$ cat src/rtl/mem_arb_pkg.sv
// Shared definitions for the two-port memory arbiter.
//   - arb_state_t : arbiter FSM state encoding
//   - REQ_CPU/REQ_LDR : requester index constants
//   - DEF_ADDR_W/DEF_DATA_W : default memory geometry (64 x 16)
package mem_arb_pkg;

  typedef enum logic [1:0] {
    IDLE  = 2'd0,
    ISSUE = 2'd1,
    RESP  = 2'd2
  } arb_state_t;

  localparam int unsigned REQ_CPU = 0;
  localparam int unsigned REQ_LDR = 1;

  localparam int unsigned DEF_ADDR_W = 6;
  localparam int unsigned DEF_DATA_W = 16;

endpackage

$ cat src/rtl/mem_arb_pick.sv
// Combinational two-way round-robin picker with lock masking.
// Ports:
//   req        in  per-requester request
//   lock_valid in  a lock is held; only lock_owner may be served
//   lock_owner in  requester holding the lock
//   last       in  requester granted most recently
//   any        out at least one requester is eligible
//   winner     out index of the selected requester (valid when any=1)
module mem_arb_pick
  import mem_arb_pkg::*;
(
  input  logic [1:0] req,
  input  logic       lock_valid,
  input  logic       lock_owner,
  input  logic       last,
  output logic       any,
  output logic       winner
);

  logic [1:0] w_elig;

  always_comb begin
    w_elig = req;
    if (lock_valid) begin
      w_elig             = '0;
      w_elig[lock_owner] = req[lock_owner];
    end
    any = |w_elig;
    // On a tie the requester not served last wins; otherwise the lone
    // eligible requester is simply whether the loader bit is set.
    if (&w_elig)
      winner = ~last;
    else
      winner = w_elig[REQ_LDR];
  end

endmodule

$ cat src/rtl/mem_port_arbiter.sv
// Shares one synchronous-read 64x16 memory between the CPU port (0) and the
// loader/debug port (1). Round-robin arbitration with an optional lock that
// keeps the memory with one requester across consecutive accesses.
// Ports:
//   clock, reset          system clock, synchronous active-high reset
//   req, lock, we         per-requester request, lock and write enable
//   addr0/1, wdata0/1     per-requester address and write data
//   gnt, ack              one-cycle one-hot grant and completion pulses
//   rdata                 read data, valid with ack of a read
//   mem_en, mem_we        memory strobe and write enable
//   mem_addr, mem_wdata   memory command address and write data
//   mem_rdata             memory read data, one cycle after a read strobe
module mem_port_arbiter
  import mem_arb_pkg::*;
#(
  parameter int ADDR_W = DEF_ADDR_W,
  parameter int DATA_W = DEF_DATA_W
) (
  input  logic              clock,
  input  logic              reset,
  input  logic [1:0]        req,
  input  logic [1:0]        lock,
  input  logic [1:0]        we,
  input  logic [ADDR_W-1:0] addr0,
  input  logic [ADDR_W-1:0] addr1,
  input  logic [DATA_W-1:0] wdata0,
  input  logic [DATA_W-1:0] wdata1,
  output logic [1:0]        gnt,
  output logic [1:0]        ack,
  output logic [DATA_W-1:0] rdata,
  output logic              mem_en,
  output logic              mem_we,
  output logic [ADDR_W-1:0] mem_addr,
  output logic [DATA_W-1:0] mem_wdata,
  input  logic [DATA_W-1:0] mem_rdata
);

  arb_state_t        r_state;
  logic              r_last;
  logic              r_lock_valid;
  logic              r_lock_owner;
  logic              r_owner;
  logic              r_is_read;
  logic [1:0]        r_gnt;
  logic [1:0]        r_ack;
  logic [DATA_W-1:0] r_rdata;
  logic              r_mem_en;
  logic              r_mem_we;
  logic [ADDR_W-1:0] r_mem_addr;
  logic [DATA_W-1:0] r_mem_wdata;

  logic              w_any;
  logic              w_winner;
  logic [ADDR_W-1:0] w_addr;
  logic [DATA_W-1:0] w_wdata;
  logic              w_we;
  logic              w_lock;

  mem_arb_pick u_pick (
    .req        (req),
    .lock_valid (r_lock_valid),
    .lock_owner (r_lock_owner),
    .last       (r_last),
    .any        (w_any),
    .winner     (w_winner)
  );

  always_comb begin
    w_addr  = w_winner ? addr1  : addr0;
    w_wdata = w_winner ? wdata1 : wdata0;
    w_we    = we[w_winner];
    w_lock  = lock[w_winner];
  end

  always_ff @(posedge clock) begin
    if (reset) begin
      r_state      <= IDLE;
      r_last       <= 1'b1;
      r_lock_valid <= 1'b0;
      r_lock_owner <= 1'b0;
      r_owner      <= 1'b0;
      r_is_read    <= 1'b0;
      r_gnt        <= '0;
      r_ack        <= '0;
      r_rdata      <= '0;
      r_mem_en     <= 1'b0;
      r_mem_we     <= 1'b0;
      r_mem_addr   <= '0;
      r_mem_wdata  <= '0;
    end else begin
      case (r_state)
        IDLE: begin
          // ack from the previous RESP drops here, even if a new grant is
          // issued on the same edge.
          r_ack <= '0;
          if (w_any) begin
            r_mem_en          <= 1'b1;
            r_mem_we          <= w_we;
            r_mem_addr        <= w_addr;
            r_mem_wdata       <= w_wdata;
            r_gnt             <= '0;
            r_gnt[w_winner]   <= 1'b1;
            r_last            <= w_winner;
            r_owner           <= w_winner;
            r_is_read         <= ~w_we;
            r_lock_valid      <= w_lock;
            if (w_lock)
              r_lock_owner <= w_winner;
            r_state           <= ISSUE;
          end else if (r_lock_valid && !req[r_lock_owner] && !lock[r_lock_owner]) begin
            r_lock_valid <= 1'b0;
          end
        end
        ISSUE: begin
          r_mem_en <= 1'b0;
          r_mem_we <= 1'b0;
          r_gnt    <= '0;
          r_state  <= RESP;
        end
        RESP: begin
          r_ack[r_owner] <= 1'b1;
          if (r_is_read)
            r_rdata <= mem_rdata;
          r_state <= IDLE;
        end
        default: r_state <= IDLE;
      endcase
    end
  end

  assign gnt       = r_gnt;
  assign ack       = r_ack;
  assign rdata     = r_rdata;
  assign mem_en    = r_mem_en;
  assign mem_we    = r_mem_we;
  assign mem_addr  = r_mem_addr;
  assign mem_wdata = r_mem_wdata;

endmodule

$ cat config.mk
export PLATFORM = ihp-sg13g2
export DESIGN_NAME = mem_port_arbiter
export DESIGN_NICKNAME = d
export VERILOG_FILES = /design/src/rtl/mem_arb_pkg.sv /design/src/rtl/mem_arb_pick.sv /design/src/rtl/mem_port_arbiter.sv
export SDC_FILE = /design/constraint.sdc
export NUM_CORES = 1
export LEC_CHECK = 0
export ABC_AREA = 1
export BUFFER_PORTS_ARGS = -buffer_cell sg13g2_buf_4
export CAP_MARGIN = 5
export CORE_AREA = 22 22 132 135
export CTS_CLUSTER_DIAMETER = 150
export DETAILED_ROUTE_END_ITERATION = 8
export DIE_AREA = 0 0 154 157
export PLACE_DENSITY_LB_ADDON = 0.12
export SETUP_SLACK_MARGIN = 0.4
export SYNTH_ARGS = -nofsm -noshare
export SYNTH_HDL_FRONTEND = slang
export SYNTH_SLANG_ARGS = --single-unit
export TNS_END_PERCENT = 50
$ cat constraint.sdc
create_clock -name clock -period 1.2 [get_ports clock]
set_clock_uncertainty 0.2 [all_clocks]
set_input_delay 0.36 -clock clock [delete_from_list [all_inputs] [get_ports clock]]
set_output_delay 0.36 -clock clock [all_outputs]
set_load 0.03 [all_outputs]
==> impl_metrics.prom, run 1 <==
# TYPE chip_impl_metric gauge
chip_impl_info{name="outcome",value="complete, but fails checks"} 1
chip_impl_info{name="failed_checks",value="setup timing"} 1
chip_impl_info{name="crit-reg2reg-launch",value="r_lock_owner$_SDFFE_PP0P_"} 1
chip_impl_metric{name="timing_hold_violations_final",unit=""} 0
chip_impl_info{name="worstSetupStartpoint",value="r_lock_owner$_SDFFE_PP0P_"} 1
chip_impl_metric{name="cp.required",unit="ps"} 1110
chip_impl_metric{name="worst-endpoint-arrival",unit="ps"} 1120
chip_impl_info{name="synth_top_flop_cell",value="sg13g2_dfrbpq_1"} 1
chip_impl_metric{name="layout.nets",unit=""} 584
chip_impl_metric{name="final.hold.worst_slack",unit="ps"} 88.5
chip_impl_metric{name="num_rows",unit=""} 29
chip_impl_metric{name="buffer_ports.inserted",unit=""} 111
chip_impl_metric{name="placeable_area",unit="µm²"} 12000
chip_impl_metric{name="taps",unit=""} 0
chip_impl_info{name="crit_slowest_cell",value="sg13g2_dfrbpq_2"} 1
chip_impl_metric{name="fp.dieH",unit="µm"} 157
chip_impl_info{name="critical_path.cell_chain",value="inv_2 -> a21oi_2 -> inv_2 -> a21oi_2 -> buf_2 -> buf_8 -> buf_4 -> o21ai_1 -> a21oi_1"} 1
chip_impl_metric{name="maxCapViolCount",unit=""} 0
chip_impl_metric{name="grtUsageTotal",unit=""} 0.0643
chip_impl_metric{name="synth.lib_cells_used.distinct",unit=""} 17
chip_impl_metric{name="fmax",unit="MHz"} 825
chip_impl_metric{name="synth.yosys.warnings",unit=""} 1
chip_impl_metric{name="finalMaxSlewViolations",unit=""} 0
chip_impl_metric{name="final_core_util",unit=""} 0.659
chip_impl_metric{name="detail-route-antenna-nets",unit=""} 0
chip_impl_metric{name="timing.slew.headroom",unit=""} 0.935
chip_impl_metric{name="period_minus_slack",unit="ps"} 1210
chip_impl_info{name="cp_top_family",value="buffers and inverters"} 1
chip_impl_metric{name="totalWireLength",unit="µm"} 11700
chip_impl_metric{name="worst_skew_pair.late_latency",unit="ps"} 230
chip_impl_metric{name="power.ir.vdd_worst",unit="mV"} 8.10
chip_impl_metric{name="cts-htree-levels",unit=""} 3
chip_impl_metric{name="cts-root-to-sink-buffers",unit=""} 2
chip_impl_metric{name="drt-initial-drc-count",unit=""} 55
chip_impl_metric{name="area_share_of_the_largest_cell_type_after_synthesis",unit=""} 0.556
chip_impl_metric{name="clock_sink_count",unit=""} 51
chip_impl_metric{name="synth.cell_area",unit="µm²"} 4500
chip_impl_metric{name="vias_per_cell",unit=""} 4.76
chip_impl_metric{name="synth_seq_area_share",unit=""} 0.556
chip_impl_metric{name="power_density",unit="nW/µm²"} 538
chip_impl_info{name="yosys-top-cells-area",value="sg13g2_dfrbpq_1, sg13g2_nor2b_1, sg13g2_a21oi_1"} 1
chip_impl_metric{name="gate_count_post_synth",unit=""} 291
chip_impl_metric{name="seq_area",unit="µm²"} 2560
chip_impl_info{name="worstHoldPathType",value="reg -> reg"} 1
chip_impl_metric{name="drive_gt1_frac",unit=""} 0.412
chip_impl_metric{name="setup_viol_count_final",unit=""} 5
chip_impl_metric{name="drc_violations_left",unit=""} 0
chip_impl_info{name="worst_setup_path_start_kind",value="flip-flop"} 1
chip_impl_metric{name="multi_input_comb_area",unit="µm²"} 1760
chip_impl_metric{name="die_width",unit="µm"} 154
chip_impl_metric{name="ys_ff_latch",unit=""} 51
chip_impl_info{name="synth_top_cells_by_count",value="sg13g2_dfrbpq_1, sg13g2_nor2b_1, sg13g2_a21oi_1"} 1
chip_impl_metric{name="dr.pass1.iters",unit=""} 4
chip_impl_metric{name="wire_per_inst",unit="µm"} 22.5
chip_impl_metric{name="routed_vias",unit=""} 2469
chip_impl_metric{name="dieArea",unit="µm²"} 24200
chip_impl_metric{name="worst-path-buf-inv",unit=""} 5
chip_impl_info{name="cell_type_contributing_the_most_total_cell_area_after_synthesis",value="sg13g2_dfrbpq_1"} 1
chip_impl_metric{name="max_slew.worst_pin.slew",unit="ps"} 163
chip_impl_metric{name="fanout_violations",unit=""} 0
chip_impl_info{name="hp-start",value="r_state[1]$_SDFFE_PP0P_"} 1
chip_impl_metric{name="grt_antenna_before_repair",unit=""} 0
chip_impl_metric{name="vias_in_the_first_global_route",unit=""} 2613
chip_impl_metric{name="tritoncts_buffers",unit=""} 9
chip_impl_metric{name="detailedPlacementHpwl",unit="µm"} 9340
chip_impl_metric{name="area_delta_synth_final",unit="%"} 76.7
chip_impl_info{name="worstSetupPathType",value="reg -> reg"} 1
chip_impl_metric{name="worst-path-max-fanout",unit=""} 7
chip_impl_metric{name="final.period_utilization",unit=""} 1.01
chip_impl_metric{name="path_clk_slew",unit="ps"} 50
chip_impl_info{name="worstSetupEndpointType",value="flip-flop"} 1
chip_impl_metric{name="grt.overflow.total",unit=""} 0
chip_impl_info{name="rsz0062_at_grt",value="true"} 1
chip_impl_metric{name="detailedPlace.worstSlack",unit="ps"} -236
chip_impl_metric{name="postLayoutSetupSlackWorst",unit="ps"} -12.5
chip_impl_metric{name="io-pin-count",unit=""} 112
chip_impl_metric{name="final.fill_count",unit=""} 640
chip_impl_info{name="cts_tree",value="built"} 1
chip_impl_info{name="yosysMostFrequentCell",value="sg13g2_dfrbpq_1"} 1
chip_impl_metric{name="gpl.final_weighted_congestion",unit=""} 0.566
chip_impl_metric{name="grt_max_degree",unit=""} 9
chip_impl_metric{name="initial_core_util",unit=""} 0.373
chip_impl_metric{name="grt_pass1_wl",unit="µm"} 17000
chip_impl_metric{name="antenna_cells",unit=""} 0
chip_impl_metric{name="static-leakage-power",unit="nW"} 326
chip_impl_metric{name="synth_area_per_cell",unit="µm²"} 15.5
chip_impl_info{name="clk_root_buffer_cell",value="sg13g2_buf_4"} 1
chip_impl_metric{name="total_power",unit="mW"} 4.27
chip_impl_metric{name="timing.critical_path.slowest_cell_delay",unit="ps"} 210
-- final cells by class --
| cell class | instances | area share |
|---|---|---|
| Clock inverter | 5 | 0.00343 |
| Timing Repair Buffer | 181 | 0.364 |
| Clock buffer | 9 | 0.0164 |
| Multi-Input combinational cell | 193 | 0.222 |
| Inverter | 29 | 0.0249 |
| Sequential cell | 51 | 0.323 |
| Tie cell | 51 | 0.0466 |
-- power by group --
group / internal [mW] / switching [mW]
Combinational: 0.591 / 0.450
Clock: 0.289 / 0.378
Sequential: 2.49 / 0.0715
Total: 3.37 / 0.899
-- kinds of logic after synthesis --
kind of cell / count (synthesis) / synth area share
AOI/OAI and AO/OA: 89 / 0.182
buffers and inverters: 46 / 0.0658
DFF: 51 / 0.556
other: 1 / 0.00161
and+or+nand+nor: 104 / 0.195
-- registers in the layout, indices dropped and copies added (netlist names) --
register	cells
r_lock_owner	1
mem_wdata	16
gnt	2
r_lock_valid	1
r_state	2
r_owner	1
mem_addr	6
ack	2
r_last	1
rdata	16
mem_en	1
mem_we	1
r_is_read	1
-- layout by cell type (no fill, tap or decap) --
cell type and count:
sg13g2_nor3_1 3, sg13g2_a21oi_1 42, sg13g2_nand2_2 12, sg13g2_o21ai_1 41, sg13g2_buf_2 12, sg13g2_tiehi 51
sg13g2_buf_8 51, sg13g2_buf_1 39, sg13g2_nor2b_1 46, sg13g2_nand3_1 8, sg13g2_nor2b_2 1, sg13g2_buf_4 83
sg13g2_inv_2 2, sg13g2_inv_1 28, sg13g2_a21oi_2 6, sg13g2_dfrbpq_2 36, sg13g2_nand3b_1 1, sg13g2_inv_4 2
sg13g2_inv_8 2, sg13g2_nand2_1 27, sg13g2_nor2_1 4, sg13g2_buf_16 5, sg13g2_dfrbpq_1 15, sg13g2_nor2_2 2
-- worst register-to-register path, delay by kind of cell, from the launching register on --
kind            cells  stage delay [ps]
flops               1              210
buf+inv             5              380
compound gates      4              300
-- timing repair --
action | 4_1_cts | 5_1_grt
pin swaps | 1 | 11
hold buffers | 0 | 0
endpoints found under the setup margin | 95 | 95
setup buffers | 10 | 12
gates resized for setup | 37 | 89
-- metal layers --
| metal | routed length [µm] | up-vias | global-route usage |
|---|---|---|---|
| Metal4 | 82 | 0 | 0 |
| Metal5 | 0 | - | 0 |
| Metal3 | 5100 | 15 | 0.101 |
| Metal1 | - | 1384 | - |
| Metal2 | 6500 | 1070 | 0.164 |
-- per-stage QoR --
stage	setup TNS [ps]	instances	area, µm²
finish	-26.7	519	7950
global route	-1840	519	7950
CTS	0	507	7290
detailed placement	-6570	483	6860
global placement	-5640	483	6860
floorplan	-1360	341	4890
-- path summary, 6_finish.rpt --
path	endpoint	slack [ps]	depth (start not counted)
setup / recovery	mem_wdata[10]$_SDFFE_PP0P_	-10	9
setup reg to reg	mem_wdata[10]$_SDFFE_PP0P_	-10	9
hold / removal	r_state[1]$_SDFFE_PP0P_	90	1
hold reg to reg	r_state[1]$_SDFFE_PP0P_	90	1
Note: power is estimated with default switching activity, not from simulation.
==> run 2, diff against run 1 <==
--- a/config.mk
+++ b/config.mk
@@ -13,7 +13,6 @@
 export DETAILED_ROUTE_END_ITERATION = 8
 export DIE_AREA = 0 0 154 157
 export PLACE_DENSITY_LB_ADDON = 0.12
-export SETUP_SLACK_MARGIN = 0.4
 export SYNTH_ARGS = -nofsm -noshare
 export SYNTH_HDL_FRONTEND = slang
 export SYNTH_SLANG_ARGS = --single-unit
==> run 2 against run 1 <==
Compared with the run above:
- critical path depth stayed put
- largest cell class is now sequential cells
- non-clock buffer count is 17 lower
- sequential share of layout area is 2.4 points higher
- power is 4.3% lower
- highest routed layer unchanged
- flip-flop and latch count stayed put
- the run still ends with setup timing unresolved
==> impl_metrics.prom, run 2 (synthesis results as in run 1) <==
# TYPE chip_impl_metric gauge
chip_impl_info{name="outcome",value="complete, but fails checks"} 1
chip_impl_info{name="failed_checks",value="setup timing"} 1
chip_impl_info{name="clk_root_buffer_cell",value="sg13g2_buf_4"} 1
chip_impl_metric{name="num_rows",unit=""} 29
chip_impl_metric{name="drt-initial-drc-count",unit=""} 105
chip_impl_info{name="crit-reg2reg-launch",value="r_lock_owner$_SDFFE_PP0P_"} 1
chip_impl_info{name="layout.cells.most_common_list",value="sg13g2_buf_4, sg13g2_tiehi, sg13g2_dfrbpq_1, sg13g2_a21oi_1, sg13g2_o21ai_1"} 1
chip_impl_info{name="r2r_end",value="mem_we$_SDFFE_PP0P_"} 1
chip_impl_metric{name="timing.reg2reg.worst_path_depth",unit=""} 9
chip_impl_info{name="cts_tree",value="built"} 1
chip_impl_metric{name="maxCapViolCount",unit=""} 0
chip_impl_metric{name="metal3_wirelength",unit="µm"} 4980
chip_impl_metric{name="gpl.final_weighted_congestion",unit=""} 0.553
chip_impl_metric{name="dieArea",unit="µm²"} 24200
chip_impl_metric{name="tritoncts_buffers",unit=""} 9
chip_impl_metric{name="rrSetupSlack",unit="ps"} -40
chip_impl_metric{name="final.period_utilization",unit=""} 1.03
chip_impl_metric{name="cts-root-to-sink-buffers",unit=""} 2
chip_impl_info{name="most_common_library_cell_in_the_layout_ignoring_fill_and_taps",value="sg13g2_buf_4"} 1
chip_impl_metric{name="io-pin-count",unit=""} 112
chip_impl_metric{name="antenna_cells",unit=""} 0
chip_impl_metric{name="final_sum_of_negative_setup_slack",unit="ps"} -187
chip_impl_metric{name="grt_pass1_wl",unit="µm"} 16500
chip_impl_metric{name="grtUsageTotal",unit=""} 0.0628
chip_impl_metric{name="seq_area",unit="µm²"} 2500
chip_impl_metric{name="wirelength_metal2",unit="µm"} 5780
chip_impl_metric{name="die_width",unit="µm"} 154
chip_impl_info{name="rsz0062_at_grt",value="true"} 1
chip_impl_metric{name="path_clk_slew",unit="ps"} 50
chip_impl_info{name="worstSetupEndpointType",value="flip-flop"} 1
chip_impl_metric{name="grt_max_degree",unit=""} 9
chip_impl_metric{name="worst-path-max-fanout",unit=""} 6
chip_impl_metric{name="timing.slew.headroom",unit=""} 0.946
chip_impl_metric{name="fp.dieH",unit="µm"} 157
chip_impl_info{name="worstSetupStartpoint",value="r_lock_owner$_SDFFE_PP0P_"} 1
chip_impl_metric{name="final.fill_count",unit=""} 680
chip_impl_metric{name="static-leakage-power",unit="nW"} 353
chip_impl_metric{name="vias_per_cell",unit=""} 4.75
chip_impl_metric{name="postLayoutSetupSlackWorst",unit="ps"} -36.6
chip_impl_metric{name="wire_per_inst",unit="µm"} 21.6
chip_impl_metric{name="routed_vias",unit=""} 2385
chip_impl_metric{name="total_power",unit="mW"} 4.09
chip_impl_metric{name="finalMaxSlewViolations",unit=""} 0
chip_impl_metric{name="drive_gt1_frac",unit=""} 0.347
chip_impl_info{name="worstHoldPathType",value="reg -> reg"} 1
chip_impl_metric{name="worst-endpoint-arrival",unit="ps"} 1160
chip_impl_metric{name="drc_violations_left",unit=""} 0
chip_impl_metric{name="detail-route-antenna-nets",unit=""} 0
chip_impl_metric{name="totalWireLength",unit="µm"} 10900
chip_impl_metric{name="multi_input_comb_area",unit="µm²"} 1750
chip_impl_metric{name="power_density",unit="nW/µm²"} 567
chip_impl_metric{name="initial_core_util",unit=""} 0.373
chip_impl_metric{name="period_minus_slack",unit="ps"} 1240
chip_impl_metric{name="power.ir.vdd_worst",unit="mV"} 7.38
chip_impl_metric{name="area_delta_synth_final",unit="%"} 60.4
chip_impl_metric{name="detailedPlacementHpwl",unit="µm"} 9090
chip_impl_metric{name="dr.pass1.iters",unit=""} 5
chip_impl_info{name="crit_end",value="mem_we$_SDFFE_PP0P_"} 1
chip_impl_info{name="worst_setup_path_start_kind",value="flip-flop"} 1
chip_impl_metric{name="timing_hold_violations_final",unit=""} 0
chip_impl_metric{name="vias_in_the_first_global_route",unit=""} 2547
chip_impl_metric{name="placeable_area",unit="µm²"} 12000
chip_impl_metric{name="max_slew.worst_pin.slew",unit="ps"} 135
chip_impl_metric{name="fmax",unit="MHz"} 809
chip_impl_metric{name="layout.nets",unit=""} 567
chip_impl_metric{name="worst_skew_pair.late_latency",unit="ps"} 240
chip_impl_metric{name="fanout_violations",unit=""} 0
chip_impl_metric{name="taps",unit=""} 0
chip_impl_metric{name="cp.required",unit="ps"} 1120
chip_impl_metric{name="cts-htree-levels",unit=""} 3
chip_impl_metric{name="setup_viol_count_final",unit=""} 12
chip_impl_info{name="worstSetupPathType",value="reg -> reg"} 1
chip_impl_metric{name="buffer_ports.inserted",unit=""} 111
chip_impl_metric{name="clock_sink_count",unit=""} 51
chip_impl_metric{name="grt_antenna_before_repair",unit=""} 0
chip_impl_metric{name="detailed_routed_wire_length_on_metal4",unit="µm"} 101
chip_impl_metric{name="grt.overflow.total",unit=""} 0
## run 2: changes by cell type in the layout (fill, tap and decap cells not counted), sizes merged
cell | before | now
buf | 190 | 173
## run 2: critical path: stages, from the launching register on
cell	delay, ps
sg13g2_dfrbpq_2	210
sg13g2_inv_2	40
sg13g2_a21oi_2	100
sg13g2_inv_2	50
sg13g2_a21oi_2	110
sg13g2_buf_8	110
sg13g2_nand2_2	70
sg13g2_o21ai_1	130
sg13g2_nor2b_1	50
sg13g2_nor2_1	50
## run 2: worst min-delay path by stage
stage | startpoint | end | slack, ps | depth (start not counted)
floorplan | r_state[1]$_SDFFE_PP0P_ | r_state[1]$_SDFFE_PP0P_ | 80 | 1
global placement | rdata[12]$_SDFFE_PP0P_ | rdata[12]$_SDFFE_PP0P_ | 80 | 2
detailed placement | rdata[8]$_SDFFE_PP0P_ | rdata[8]$_SDFFE_PP0P_ | 80 | 2
CTS | rdata[8]$_SDFFE_PP0P_ | rdata[8]$_SDFFE_PP0P_ | 90 | 2
global route | mem_rdata[1] | rdata[1]$_SDFFE_PP0P_ | 100 | 3
finish | rdata[8]$_SDFFE_PP0P_ | rdata[8]$_SDFFE_PP0P_ | 90 | 2
## run 2: per-stage QoR
stage                     hold WS [ps]  cell area, µm²  worst slack, ps  std cells   util
after floorplan                   76.2            4890            -76.3        341      -
after global placement            77.2            6830             -241        483  0.567
after detailed placement          80.3            6830             -259        483  0.567
after CTS                         94.0            7070            -36.6        499  0.587
after global routing              96.2            7210             -116        502  0.599
final                             90.8            7210            -36.6        502  0.599
## run 2: final cells by class
class | instances | share of cell area
Tie cell | 51 | 0.0513
Clock buffer | 9 | 0.0181
Sequential cell | 51 | 0.347
Multi-Input combinational cell | 193 | 0.242
Clock inverter | 5 | 0.00377
Inverter | 29 | 0.0267
Timing Repair Buffer | 164 | 0.311
## run 2: layer usage
layer | vias to the layer above | track usage | share of wire
Metal4 | 0 | 0 | 0.0093
Metal5 | - | 0 | 0
Metal3 | 16 | 0.101 | 0.46
Metal1 | 1355 | - | -
Metal2 | 1014 | 0.158 | 0.53
## run 2: power by group
group          switching (mW)  internal, mW  total, mW
clock                   0.373         0.289      0.662
sequential             0.0526          2.47       2.52
combinational           0.429         0.475      0.905
total                   0.855          3.23       4.09
## run 2: timing repair
| action | 4_1_cts | 5_1_grt |
|---|---|---|
| setup buffers | 2 | 3 |
| pin swaps | 6 | 19 |
| gates resized for setup | 12 | 24 |
| cloned | 0 | 0 |
| hold buffers | 0 | 0 |
| endpoints found under the setup margin | 30 | 31 |
